[src/rtl/weight_pkg.sv]
// rtl/weight_pkg.sv - shared types and constants for the fixed-weight pattern generator
package weight_pkg;

  typedef enum logic {
    IDLE = 1'b0,
    EMIT = 1'b1
  } state_t;

  localparam int W_MAX = 8;
  localparam int IDX_W = 7;
  localparam int TZ_W  = 4;

endpackage

[src/rtl/weight_next.sv]
// rtl/weight_next.sv - next-larger value of equal popcount, plus trailing-zero count
module weight_next
  import weight_pkg::*;
#(
  parameter int W = 8
) (
  input  logic [W-1:0]    pat_i,
  output logic [W-1:0]    next_o,
  output logic [TZ_W-1:0] tz_o
);

  logic [W-1:0] low_bit;
  logic [W-1:0] ripple;

  assign low_bit = pat_i & (-pat_i);
  assign ripple  = pat_i + low_bit;

  // Scan from the top so the lowest set bit wins; an all-zero input reports W.
  always_comb begin
    tz_o = TZ_W'(W);
    for (int i = W - 1; i >= 0; i--) begin
      if (pat_i[i]) tz_o = TZ_W'(i);
    end
  end

  // Shift replaces the divide by low_bit: low_bit is always 1 << tz.
  assign next_o = ((ripple ^ pat_i) >> (tz_o + TZ_W'(2))) | ripple;

endmodule

[src/rtl/weight_pattern_gen.sv]
// rtl/weight_pattern_gen.sv - streams every W-bit value of a requested popcount in ascending order
module weight_pattern_gen
  import weight_pkg::*;
#(
  parameter int W = 8
) (
  input  logic             clk,
  input  logic             rst,
  input  logic             req_valid,
  input  logic [3:0]       req_weight,
  output logic             req_ready,
  output logic             pat_valid,
  input  logic             pat_ready,
  output logic [W-1:0]     pat_data,
  output logic             pat_last,
  output logic [IDX_W-1:0] pat_idx,
  output logic             req_err
);

  localparam logic [3:0] W4 = 4'(W);

  state_t           state_q;
  logic [3:0]       k_q;
  logic [W-1:0]     data_q;
  logic [W-1:0]     data_d;
  logic [IDX_W-1:0] idx_q;
  logic             valid_q;
  logic             err_q;
  logic [TZ_W-1:0]  tz;

  function automatic logic [W-1:0] low_ones(input logic [3:0] k);
    logic [W-1:0] v;
    for (int i = 0; i < W; i++) v[i] = (i < int'(k));
    return v;
  endfunction

  weight_next #(.W(W)) u_next (
    .pat_i  (data_q),
    .next_o (data_d),
    .tz_o   (tz)
  );

  always_ff @(posedge clk or posedge rst) begin
    if (rst) begin
      state_q <= IDLE;
      k_q     <= '0;
      data_q  <= '0;
      idx_q   <= '0;
      valid_q <= 1'b0;
      err_q   <= 1'b0;
    end else begin
      err_q <= 1'b0;
      case (state_q)
        IDLE: begin
          if (req_valid) begin
            if (req_weight > W4) begin
              err_q <= 1'b1;
            end else begin
              state_q <= EMIT;
              k_q     <= req_weight;
              data_q  <= low_ones(req_weight);
              idx_q   <= '0;
              valid_q <= 1'b1;
            end
          end
        end
        EMIT: begin
          if (pat_ready) begin
            if (pat_last) begin
              state_q <= IDLE;
              data_q  <= '0;
              idx_q   <= '0;
              valid_q <= 1'b0;
            end else begin
              data_q <= data_d;
              idx_q  <= idx_q + IDX_W'(1);
            end
          end
        end
        default: state_q <= IDLE;
      endcase
    end
  end

  // The largest value of weight k is k ones packed at the top, i.e. exactly W-k trailing zeros.
  assign pat_last  = valid_q && (({1'b0, tz} + {1'b0, k_q}) == 5'(W));
  assign req_ready = (state_q == IDLE);
  assign pat_valid = valid_q;
  assign pat_data  = data_q;
  assign pat_idx   = idx_q;
  assign req_err   = err_q;

endmodule

[config.mk]
export PLATFORM = asap7
export DESIGN_NAME = weight_pattern_gen
export DESIGN_NICKNAME = d
export VERILOG_FILES = /design/src/rtl/weight_pkg.sv /design/src/rtl/weight_next.sv /design/src/rtl/weight_pattern_gen.sv
export SDC_FILE = /design/constraint.sdc
export NUM_CORES = 1
export LEC_CHECK = 0
export BUFFER_PORTS_ARGS = -buffer_cell BUFx4_ASAP7_75t_R
export CORE_MARGIN = 2
export CORE_UTILIZATION = 30
export CORNER = TC
export DETAILED_ROUTE_END_ITERATION = 8
export PLACE_DENSITY = 0.47
export SKIP_CTS_REPAIR_TIMING = 1
export SLEW_MARGIN = 20
export SYNTH_ARGS = -nofsm -noshare
export SYNTH_HDL_FRONTEND = slang
export SYNTH_SLANG_ARGS = --single-unit
export TNS_END_PERCENT = 30
[constraint.sdc]
# times in ps, capacitances in fF
create_clock -name clk -period 380 [get_ports clk]
set_input_delay 38 -clock clk [delete_from_list [all_inputs] [get_ports clk]]
set_output_delay 38 -clock clk [all_outputs]
set_load 5 [all_outputs]
* After elaboration in Yosys (flattened, before gate mapping)
Index checks and enable logic that the tools add are counted.
** Cells by class
- Shift operators :: 1
- Multiplexer cells :: 31
- Equality and inequality tests :: 5
- Reduce and logical (&&, ||, !) cells :: 4
- Magnitude comparators :: 9
- $add $sub $neg :: 5
- Bitwise operators :: 5
** Operator list (number)
- $mux W4 :: 8
- $mux W8 :: 4
- $mux W7 :: 4
- $lt A3 B4 Y1 const A :: 4
- $pmux W8 S2 :: 1
- $pmux W7 S2 :: 1
- $mux W1 :: 11
- $add A8 B8 Y8 :: 1
- $and A8 B8 Y8 :: 1
- $lt A1 B4 Y1 const A :: 2
- $lt A2 B4 Y1 const A :: 2
- $ne A2 B2 Y1 const B :: 4
- $neg A8 Y8 :: 1
- $or A8 B8 Y8 :: 1
- $shr A8 B4 Y8 :: 1
- $xor A8 B8 Y8 :: 1
- $add A7 B1 Y7 const B :: 1
- $reduce_and A3 Y1 :: 2
- $add A4 B4 Y5 :: 1
- $eq A5 B4 Y1 const B :: 1
- $add A4 B2 Y4 const B :: 1
- $gt A4 B4 Y1 const B :: 1
- $pmux W1 S2 :: 2
- $reduce_and A4 Y1 :: 1
- other kinds (2) :: 3
** Word-level totals
- Input port bits :: 8
- Bits in registers :: 22

* Longest topological paths before layout
Gate-level depths: netlist of run 1.
- Depth after elaboration :: 14
- Depth in mapped cells :: 9

* Hierarchy
Synthesis of run 1 repeated with hierarchy kept, for this count alone.
** Second synthesis, totals
- Cells, all modules :: 219
- Area, all modules :: 26.900 µm²
** By module, submodules not included
- weight_pattern_gen :: seq. area each 8.340 µm², instances 1, area an instance 19.508 µm², cells an instance 141
- weight_next :: seq. area each 0.000 µm², instances 1, area an instance 7.392 µm², cells an instance 78

* Worst setup path after synthesis of run 1
Ideal clock, no wire load.
- Path kind :: reg-to-reg
- From :: register data_q[2] (netlist: pat_data[2])
- To :: register data_q[5] (netlist: pat_data[5])
- Setup slack :: 53.1 ps
- Buffers on the path :: 1
- Arrival :: 307.8 ps
- Library setup time :: 19.2 ps
- Stages on the path, launching flop included :: 9
- Data required time :: 360.8 ps
- Cells stage by stage :: DFFASRHQNx1 -> NAND2x1 -> AO221x2 -> OA21x2 -> AO221x1 -> OA31x2 -> BUFx6f -> AO221x1 -> OA21x2
** On the way
- Word-level cells in the longest chain between the ends :: 9
- Elaborated cells on any way between the ends :: 16
- Classes of those cells :: add/sub: 4; eq/ne: 1; shift: 1; mux: 6; bitwise: 3; reduce/logical: 1
** Ends and longest elaborated chain
- from (decl) :: line weight_pattern_gen.sv:24 : logic [W-1:0] data_q;
- from (signal assigned) :: line weight_pattern_gen.sv:61 : data_q <= low_ones(req_weight);
- from (signal assigned) :: line weight_pattern_gen.sv:75 : data_q <= data_d;
- $neg A8 Y8 or $mux W4 (tied branches) :: line weight_next.sv:15, weight_next.sv:22
- $and A8 B8 Y8 or $mux W4 (tied branches) :: line weight_next.sv:15, weight_next.sv:22
- $add A8 B8 Y8 or $mux W4 (tied branches) :: line weight_next.sv:16, weight_next.sv:22
- $xor A8 B8 Y8, or another cell as far along :: line weight_next.sv:27 : assign next_o = ((ripple ^ pat_i) >> (tz_o + TZ_W'(2))) | ripple;
- $shr A8 B4 Y8 or $eq A5 B4 Y1 (tied branches) :: line weight_next.sv:27, weight_pattern_gen.sv:86
- $or A8 B8 Y8 or $logic_and A1 B1 Y1 (tied branches) :: line weight_next.sv:27, weight_pattern_gen.sv:86
- $mux W8 * :: line weight_pattern_gen.sv:69 : if (pat_last) begin
- $mux W8 * :: line weight_pattern_gen.sv:68 : if (pat_ready) begin
- $pmux W8 S2 * :: line weight_pattern_gen.sv:53 : case (state_q)
Every way passes the cells marked *; elsewhere a longest branch is shown, timed or not. The select of a mux whose other input is x is not followed.
A chain may end at the register's enable or synchronous reset.

* Final worst setup path of run 1
- From :: register data_q[0] (netlist: pat_data[0])
- To :: output pat_last
** On the way
- Word-level cells in the longest chain between the ends :: 4
** Ends and longest elaborated chain
- $mux W4 :: line weight_next.sv:22 : if (pat_i[i]) tz_o = TZ_W'(i);
- $add A4 B4 Y5 :: line weight_pattern_gen.sv:86 : assign pat_last = valid_q && (({1'b0, tz} + {1'b0, k_q}) == 5'(W));
- $eq A5 B4 Y1 :: line weight_pattern_gen.sv:86
- $logic_and A1 B1 Y1 :: line weight_pattern_gen.sv:86
- to (decl) :: line weight_pattern_gen.sv:15 : output logic pat_last,
Every way passes these cells.

==> results of run 1 <==
-- worst min path at each step --
stage | start | to | slack, ps
final | req_valid | req_err | 10
after global routing | req_valid | req_err | 6
after CTS | req_valid | req_err | 8
after detailed placement | k_q[3] | k_q[3] | 62
after global placement | k_q[3] | k_q[3] | 62
after floorplan | req_weight[3] | req_err | 41
-- cell type report --
class	instances	area share [%]
Clock buffer	3	0.661
Inverter	25	3.44
Multi-Input combinational cell	152	50.4
Sequential cell	22	25.2
Tap cell	68	5.99
Tie cell	22	2.91
Timing Repair Buffer	38	11.4
-- stage by stage --
stage	util, %	hold WS (ps)	worst slack [ps]
2_1_floorplan	-	40.5	53.1
3_3_place_gp	37.2	61.9	17.2
3_5_place_dp	37.2	62.1	16.5
4_1_cts	37.5	7.70	-3.86
5_1_grt	38.1	6.08	-0.440
6_report	38.1	9.87	6.96
-- kinds of logic after synthesis --
logic type | count (synthesis) | synth area share, %
other | 1 | 0.161
AOI/OAI and AO/OA | 80 | 34.9
xor gates and xnor gates | 3 | 1.82
and+or+nand+nor | 69 | 24.3
DFF | 22 | 30.6
buffers and inverters | 35 | 8.19
-- sequential cells by signal, indices dropped and copies added, names as in the netlist --
register,cells
pat_valid,1
state_q,1
pat_idx,7
k_q,4
pat_data,8
req_err,1
-- routing by layer --
| metal | part of all wire [%] | up-vias | track usage, % |
|---|---|---|---|
| M6 | 0 | 0 | 0 |
| M7 | 0 | - | 0 |
| M1 | - | 825 | - |
| M2 | 40 | 1239 | 9.81 |
| M3 | 52 | 99 | 9.15 |
| M5 | 2.8 | 0 | 0.850 |
| M4 | 5.5 | 22 | 1.29 |
-- power by group through the flow --
stage	logic [W]	registers (W)	clock network, W
4_1_cts	0.000335	0.000118	0.0000300
3_5_place_dp	0.000335	0.000121	0
5_1_grt	0.000367	0.000118	0.0000321
2_1_floorplan	0.000284	0.000108	0
3_3_place_gp	0.000336	0.000120	0
6_report	0.000350	0.000116	0.0000288
-- cell usage after synthesis (3+ instances only) --
cell | number | area share (%)
OR2x2 | 10 | 3.2
AND4x1 | 3 | 1.1
OAI21x1 | 5 | 2.1
BUFx6f | 4 | 2.1
OR3x1 | 7 | 2.2
INVx2 | 3 | 0.64
DFFASRHQNx1 | 22 | 31
AND2x2 | 11 | 3.5
AO22x2 | 4 | 2.1
AO221x1 | 8 | 4.3
OA21x2 | 12 | 4.5
AO21x1 | 23 | 7.4
OA211x2 | 8 | 3.4
INVx1 | 22 | 3.5
NOR2x1 | 11 | 3.5
NAND2x1 | 17 | 5.5
BUFx2 | 3 | 0.80
OA22x2 | 4 | 2.1
AOI21x1 | 6 | 2.6
==> out/qor.yml, run 1 <==
place:
  place_inst: 321
  dp_hpwl_um: 524
  placed_area_um2: 32.3
  io_buffers: 26
  place.gp.congestion: 0.596
cts:
  cts-buffers-inserted: 3
  clkTransAtPathRegs_ps: 38
  cts_htree_levels: 1
  clockRootBuffer: "BUFx2"
  cts_buffer_depth: 2
  cts_tree: "done"
  clk_latency_ps: 48
  cts.sinks: 22
routing:
  drtAntennaViolNets: 0
  via_per_inst: 6.62
  firstDrtPassIters: 4
  drtIter0Drc: 87
  m2_length_um: 261
  wl_m3_um: 338
  via_count: 2185
  m4WireLength_um: 36
  routed_wl_um: 654
  drc_errors: 0
  wl_per_cell_um: 1.98
logic_synthesis:
  syn_inst: 210
  ys_types: 41
  synth.avg_cell_area_um2: 0.130
  ys_seq_elements: 22
  seq_area_frac_synth_pct: 30.6
  ys.flop_type: "DFFASRHQNx1"
  syn_area_um2: 27.2
  ys_warn_count: 1
  ys_async_sr_fraction_pct: 100
global_routing:
  grt_pass1_vias: 1921
  gr-total-overflow: 0
  track_usage_pct: 4.38
  grt_start_max_net_pins: 23
  grt_pass1_wl_um: 1030
hold_path:
  hold-path-cell-count: 2
  hp-class: "primary input to register"
worst_setup_path:
  worstPathArrival_ps: 335
  r2r_end: "pat_data[6]"
  cp.required_ps: 342
  r2r_slack_ps: 18
  critPathTopFamily: "flip-flops"
  cp.depth: 6
  path_buf_inv: 1
  cp-start-kind: "register"
  r2r_cells: 7
  crit_fanout: 6
  crit_path_max_incr_delay_ps: 86
  path_cells: "AND4x2 > OA21x2 > XNOR2x1 > OA22x2 > NOR3x1 > BUFx4"
  worstSetupEndpoint: "pat_last"
  end_kind: "output pin"
  cp-startpoint: "pat_data[0]"
  critPathKind: "register to output pin"
  r2r_start: "pat_data[0]"
  crit_path_top_delay_cell: "DFFASRHQNx1"
pwr:
  power.switching_fraction_pct: 46.4
  p_leak_nw: 25.4
  p_int_w: 0.000265
  switchingPower_w: 0.000230
  power.density_mw_per_mm2: 14900
  pwr-share-seq_pct: 23.4
  irDropWorstVdd_mv: 2.64
  clockPowerShare_pct: 5.8
  power_frac_comb_pct: 70.8
  total_power_w: 0.000494
sta:
  hold_viol_final: 0
  finalMaxSlewViolations: 0
  fin_skew_ps: 4.61
  timing.final.crit_period_ps: 373
  fmax_ghz: 2.68
  relSlewSlack_pct: 40.8
  fin_crit_sh_pct: 98.2
  tightest_slew_ps: 189
  tns_ps: 0
  finalSetupViolations: 0
cells_and_area:
  n_antenna_cell: 0
  mostFrequentLayoutCell: "BUFx4"
  drive_gt1_share_pct: 41.6
  final_cell_mix: "BUFx4 (26), AO21x1 (23), INVx1 (22), DFFASRHQNx1 (22), TIEHIx1 (22)"
  instances_no_fill: 330
  multi_input_area_um2: 16.7
  fill_cells: 466
  ff_latch_area_um2: 8.34
  area_delta_synth_final_pct: 21.5
  fin_nets: 272
  final_area_um2: 33.1
floorplan:
  rows: 34
  ios: 27
  die_h_um: 13.5
  die_w_um: 13.5
  initial_core_util_pct: 31.4
  coreArea_um2: 86.8
  dieArea_um2: 183
run_status:
  status: "finished, final reports clean"
run:
  maxCapViolCount: 0
Power figures use the tool's default switching activity.
==> run 2, diff against run 1 <==
CELL_PAD_IN_SITES_DETAIL_PLACEMENT = 0   (was not set)
CELL_PAD_IN_SITES_GLOBAL_PLACEMENT = 2   (was not set)
PLACE_DENSITY = 0.65   (was 0.47)
==> out/qor.yml, run 2 (synthesis results as in run 1) <==
floorplan:
  die_h_um: 13.5  # unchanged
  initial_core_util_pct: 31.4  # unchanged
  rows: 34  # unchanged
  ios: 27  # unchanged
  die_w_um: 13.5  # unchanged
  coreArea_um2: 86.8  # unchanged
  dieArea_um2: 183  # unchanged
pwr:
  irDropWorstVdd_mv: 2.84  # was 2.64 mV
  pwr-share-seq_pct: 21.9  # was 23.4%
  power_frac_comb_pct: 70.7  # was 70.8%
  power.density_mw_per_mm2: 15200  # was 14900 mW/mm2
  clockPowerShare_pct: 7.4  # was 5.8%
  power.switching_fraction_pct: 45.2  # was 46.4%
  p_int_w: 0.000282  # was 0.000265 W
  p_leak_nw: 26.3  # was 25.4 nW
  switchingPower_w: 0.000233  # was 0.000230 W
sta:
  timing.final.ws_setup_ps: 15.3  # was 6.96 ps
  fin_crit_sh_pct: 96.0  # was 98.2%
  rsz0062_at_grt: "false"
  relSlewSlack_pct: 40.5  # was 40.8%
  tns_ps: 0  # unchanged
  finalSetupViolations: 0  # unchanged
  fin_skew_ps: 5.08  # was 4.61 ps
  hold_viol_final: 0  # unchanged
  tightest_slew_ps: 190  # was 189 ps
  finalMaxSlewViolations: 0  # unchanged
  timing.final.crit_period_ps: 365  # was 373 ps
  fmax_ghz: 2.74  # was 2.68 GHz
routing:
  drc_errors: 0  # unchanged
  drtIter0Drc: 105  # was 87
  wl_m3_um: 330  # was 338 um
  via_count: 2174  # was 2185
  m2_length_um: 279  # was 261 um
  via_per_inst: 6.49  # was 6.62
  firstDrtPassIters: 2  # was 4
  drtAntennaViolNets: 0  # unchanged
  wl_per_cell_um: 2.00  # was 1.98 um
  m4WireLength_um: 49  # was 36 um
  routed_wl_um: 670  # was 654 um
global_routing:
  track_usage_pct: 4.42  # was 4.38%
  gr-total-overflow: 0  # unchanged
  grt_pass1_vias: 1891  # was 1921
  grt_pass1_wl_um: 1030  # about the same
  grt_start_max_net_pins: 23  # unchanged
hold_path:
  hold-path-cell-count: 2  # unchanged
  hold_start: "req_valid"  # unchanged
  worstHoldEndpoint: "req_err"  # unchanged
  hp-class: "primary input to register"  # unchanged
cells_and_area:
  area_delta_synth_final_pct: 23.8  # was 21.5%
  drive_gt1_share_pct: 42.7  # was 41.6%
  largest_register_ffs: 8  # unchanged
  n_antenna_cell: 0  # unchanged
  fill_cells: 466  # unchanged
  mostFrequentLayoutCell: "BUFx4"  # unchanged
  fin_nets: 276  # was 272
  final_cell_mix: "BUFx4 (26), AO21x1 (23), INVx1 (22), DFFASRHQNx1 (22), TIEHIx1 (22)"  # unchanged
cts:
  cts.sinks: 22  # unchanged
  cts_buffer_depth: 2  # unchanged
  clockRootBuffer: "BUFx2"  # unchanged
  clkTransAtPathRegs_ps: 39  # was 38 ps
  cts-buffers-inserted: 3  # unchanged
  clk_latency_ps: 49  # was 48 ps
  cts_htree_levels: 1  # unchanged
  cts_tree: "done"  # unchanged
worst_setup_path:
  cp.required_ps: 342  # about the same
  crit_fanout: 6  # unchanged
  cp-start-kind: "register"  # unchanged
  end_kind: "output pin"  # unchanged
  r2r_end: "pat_data[6]"  # unchanged
  r2r_start: "pat_data[0]"  # unchanged
  worstPathArrival_ps: 327  # was 335 ps
  r2r_cells: 7  # unchanged
  critPathKind: "register to output pin"  # unchanged
  r2r_slack_ps: 29  # was 18 ps
place:
  place_ws_ps: 24.6  # was 16.5 ps
  io_buffers: 26  # unchanged
  place.gp.congestion: 0.573  # was 0.596
  dp_hpwl_um: 535  # was 524 um
run_status:
  status: "finished, final reports clean"  # unchanged
run:
  maxCapViolCount: 0  # unchanged
[run 2: cell count changes in the layout (fill, tap and decap cells not counted)]
cell and delta:
BUFx3 +2, BUFx6f +2, BUFx8 +1
[run 2: final cells by class]
type	instances	area (um2)	share of cell area, %
multi-input combinational	152	16.7	49.5
sequential	22	8.34	24.7
timing repair buffer	42	4.23	12.5
tap	68	1.98	5.88
inverter	25	1.14	3.37
tie	22	0.962	2.85
clock buffer	4	0.394	1.17
[run 2: worst max-delay path by stage]
stage,from,endpoint,cells past startpoint
final,pat_data[0],pat_last,6
after global placement,pat_data[0],pat_data[5],7
after CTS,pat_data[2],pat_last,6
after global routing,pat_data[2],pat_last,6
after floorplan,pat_data[2],pat_data[5],8
after detailed placement,pat_data[1],pat_data[5],7
[run 2: stage by stage]
stage               hold slack, ps  area, um2  std cells  util (%)  power, W
global placement              63.6       32.5        323      37.4  0.000463
finish                        8.36       33.7        335      38.9  0.000514
CTS                           6.26       32.8        327      37.9  0.000498
floorplan                     40.5       28.2        231         -  0.000392
detailed placement            64.7       32.5        323      37.4  0.000460
global route                  5.60       33.7        335      38.9  0.000537
[run 2: worst max-delay path, stage by stage (launching register included)]
cell and delay [ps]:
DFFASRHQNx1 83, AND4x2 55, OA21x2 33, XNOR2x1 23
OA22x2 29, NOR3x1 18, BUFx4 36
[run 2: per-layer routing]
metal  track usage, %  share of wire (%)  vias to the layer above
M1                  -                  -                      834
M2               10.3                 42                     1222
M3               8.77                 49                      101
M4               1.62                7.3                       17
M5              0.693                1.5                        0
M6                  0                  0                        0
M7                  0                  0                        -
[run 2: power by group through the flow]
stage / Combinational, W / Sequential [W] / Clock [W]
floorplan: 0.000284 / 0.000108 / 0
global placement: 0.000343 / 0.000120 / 0
detailed placement: 0.000339 / 0.000121 / 0
CTS: 0.000340 / 0.000118 / 0.0000398
global route: 0.000381 / 0.000115 / 0.0000413
finish: 0.000363 / 0.000113 / 0.0000379
==> run 3, diff against run 2 <==
PLACE_DENSITY = not set   (was 0.65)
PLACE_DENSITY_LB_ADDON = 0.1   (was not set)
SYNTH_HIERARCHICAL = 1   (was not set)
SYNTH_MINIMUM_KEEP_SIZE = 0   (was not set)
==> out/qor.yml, run 3 <==
run_status:
  status: "finished with violations"  # was finished, final reports clean
  violations: "negative setup slack"
cts:
  clkTransAtPathRegs_ps: 40  # was 39 ps
  clockRootBuffer: "BUFx2"  # unchanged
  cts-buffers-inserted: 3  # unchanged
  cts_tree: "done"  # unchanged
  clk_latency_ps: 49  # about the same
  cts.sinks: 22  # unchanged
  cts_buffer_depth: 2  # unchanged
  cts_htree_levels: 1  # unchanged
global_routing:
  gr-total-overflow: 0  # unchanged
  grt_pass1_wl_um: 1070  # was 1030 um
  grt_start_max_net_pins: 23  # unchanged
  track_usage_pct: 4.59  # was 4.42%
  grt_pass1_vias: 2019  # was 1891
hold_path:
  hold_start: "req_valid"  # unchanged
  hp-class: "primary input to register"  # unchanged
routing:
  m4WireLength_um: 32  # was 49 um
  via_per_inst: 6.24  # was 6.49
  drtAntennaViolNets: 0  # unchanged
  m2_length_um: 282  # was 279 um
  wl_per_cell_um: 1.98  # was 2.00 um
  via_count: 2179  # was 2174
  drtIter0Drc: 61  # was 105
  wl_m3_um: 354  # was 330 um
  drc_errors: 0  # unchanged
  firstDrtPassIters: 2  # unchanged
  routed_wl_um: 691  # was 670 um
sta:
  relSlewSlack_pct: 39.2  # was 40.5%
  hold_viol_final: 0  # unchanged
  tightest_slew_ps: 195  # was 190 ps
  fin_skew_ps: 5.95  # was 5.08 ps
  timing.final.crit_period_ps: 399  # was 365 ps
  finalSetupViolations: 1  # was 0
  finalMaxSlewViolations: 0  # unchanged
  fin_crit_sh_pct: 105  # was 96.0%
  timing.final.ws_setup_ps: -19.2  # was 15.3 ps
  fmax_ghz: 2.50  # was 2.74 GHz
  rsz0062_at_grt: "true"  # was false
worst_setup_path:
  crit_top_cell: "INVx2"
  r2r_cells: 10  # was 7
  worstPathArrival_ps: 361  # was 327 ps
  cp.depth: 11  # was 6
  worstSetupEndpoint: "pat_last"  # unchanged
  end_kind: "output pin"  # unchanged
  cp-start-kind: "register"  # unchanged
  path_buf_inv: 6  # was 1
  crit_fanout: 5  # was 6
  path_cells: "INVx2 > BUFx3 > INVx2 > OA21x2 > OA211x2 > INVx2 > OR3x1 > AO221x2 > OR2x2 > INVx2 > BUFx6f"  # was AND4x2 > OA21x2 > XNOR2x1 > OA22x2 > NOR3x1 > BUFx4
  cp-startpoint: "pat_data[7]"  # was pat_data[0]
  crit_path_max_incr_delay_ps: 72  # was 83 ps
  cp.required_ps: 342  # about the same
  r2r_end: "pat_data[1]"  # was pat_data[6]
  r2r_slack_ps: 8  # was 29 ps
  critPathKind: "register to output pin"  # unchanged
  critPathTopFamily: "compound AO/OA/AOI/OAI gates"  # was flip-flops
  crit_path_top_delay_cell: "DFFASRHQNx1"  # unchanged
  r2r_start: "pat_data[7]"  # was pat_data[0]
place:
  place_ws_ps: 17.1  # was 24.6 ps
  place_inst: 335  # was 323
  place.gp.congestion: 0.537  # was 0.573
  io_buffers: 26  # unchanged
  dp_hpwl_um: 548  # was 535 um
logic_synthesis:
  ys.flop_type: "DFFASRHQNx1"  # unchanged
  ys_types: 39  # was 41
  synth.top_cells.by_count: "INVx1 (37), DFFASRHQNx1 (22), AO21x1 (20)"  # was AO21x1 (23), DFFASRHQNx1 (22), INVx1 (22)
  synth_largest_area_cell: "DFFASRHQNx1"  # unchanged
  seq_area_frac_synth_pct: 31.0  # was 30.6%
  synth_top_area_share_pct: 31.0  # was 30.6%
  synthTopCellsByArea: "DFFASRHQNx1 (31%), AO21x1 (6.5%), INVx1 (6.0%)"  # was DFFASRHQNx1 (31%), AO21x1 (7.4%), NAND2x1 (5.5%)
  syn_inst: 219  # was 210
  synth.avg_cell_area_um2: 0.123  # was 0.130 um2
  ys_warn_count: 33  # was 1
  ys_async_sr_fraction_pct: 100  # unchanged
  yosys.cell_count.top_type: "INVx1"  # was AO21x1
  ys_seq_elements: 22  # unchanged
  syn_area_um2: 26.9  # was 27.2 um2
pwr:
  power.density_mw_per_mm2: 20300  # was 15200 mW/mm2
  p_leak_nw: 25.7  # was 26.3 nW
  total_power_w: 0.000685  # was 0.000514 W
  irDropWorstVdd_mv: 3.18  # was 2.84 mV
cells_and_area:
  fill_cells: 469  # was 466
  instances_no_fill: 349  # was 335
  drive_gt1_share_pct: 44.8  # was 42.7%
  n_antenna_cell: 0  # unchanged
  fin_nets: 291  # was 276
  mostFrequentLayoutCell: "INVx1"  # was BUFx4
  final_cell_mix: "INVx1 (30), BUFx4 (25), DFFASRHQNx1 (22), TIEHIx1 (22)"  # was BUFx4 (26), AO21x1 (23), INVx1 (22), DFFASRHQNx1 (22), TIEHIx1 (22)
  largest_register_ffs: 8  # unchanged
  area_delta_synth_final_pct: 25.6  # was 23.8%
  finish.utilization_pct: 39.2  # was 38.9%
run:
  maxCapViolCount: 0  # unchanged
floorplan:
  ios: 27  # unchanged
  die_h_um: 13.5  # about the same
  dieArea_um2: 181  # was 183 um2
  die_w_um: 13.5  # about the same
  rows: 34  # unchanged
  coreArea_um2: 86.3  # was 86.8 um2
  initial_core_util_pct: 31.2  # was 31.4%
[run 3: changes by cell type in the layout (fill, tap and decap cells not counted), sizes merged, moves of 3 or more]
cell   delta
AND3      +7
AND4      -3
AO22      -3
AO32      +7
AOI21     -5
BUF       +5
INV      +14
NAND2     -4
OA211     +3
OAI21     -5
OR3       +3
[run 3: where the power goes]
part	total, W	internal, W	switching [W]
Combinational	0.000528	0.000267	0.000261
Clock	0.0000293	0.00000830	0.0000210
Sequential	0.000127	0.000106	0.0000217
[run 3: area by class of cell]
class	instances	area, um2	share of cell area, %
Tap cell	68	1.98	5.87
Tie cell	22	0.962	2.85
Multi-Input combinational cell	147	15.7	46.4
Clock buffer	3	0.219	0.647
Timing Repair Buffer	48	4.74	14.0
Inverter	39	1.85	5.48
Sequential cell	22	8.34	24.7
[run 3: worst min path at each step]
stage / end / slack, ps / cells after the start
5_1_grt: req_err / 4 / 2
3_3_place_gp: req_err / 67 / 2
6_report: req_err / 8 / 2
4_1_cts: req_err / 6 / 2
2_1_floorplan: req_err / 40 / 1
3_5_place_dp: req_err / 67 / 2
[run 3: per-stage QoR]
step	TNS, ps	hold WS, ps	cell area, um2
global route	-37.2	3.86	33.8
finish	-19.2	8.39	33.8
CTS	-46.9	5.87	32.6
global placement	0	67.0	32.4
detailed placement	0	67.0	32.4
floorplan	0	40.3	27.8
[run 3: cell families (layout without fill, tap and decap cells)]
family | count (synthesis) | after routing | synth area share, %
AND/OR/NAND/NOR | 72 | 72 | 24.8
AO/OA/AOI/OAI | 71 | 71 | 30.9
buffers and inverters | 49 | 90 | 10.6
flip-flops | 22 | 22 | 31.0
XOR/XNOR | 4 | 4 | 2.49
other | 1 | 22 | 0.163
[run 3: layer usage]
metal,GRT usage (%),vias up,share of wire (%)
M6,0,0,0
M3,9.67,70,51
M7,0,-,0
M4,0.874,16,4.6
M2,10.2,1234,41
M1,-,859,-
M5,1.39,0,3.2
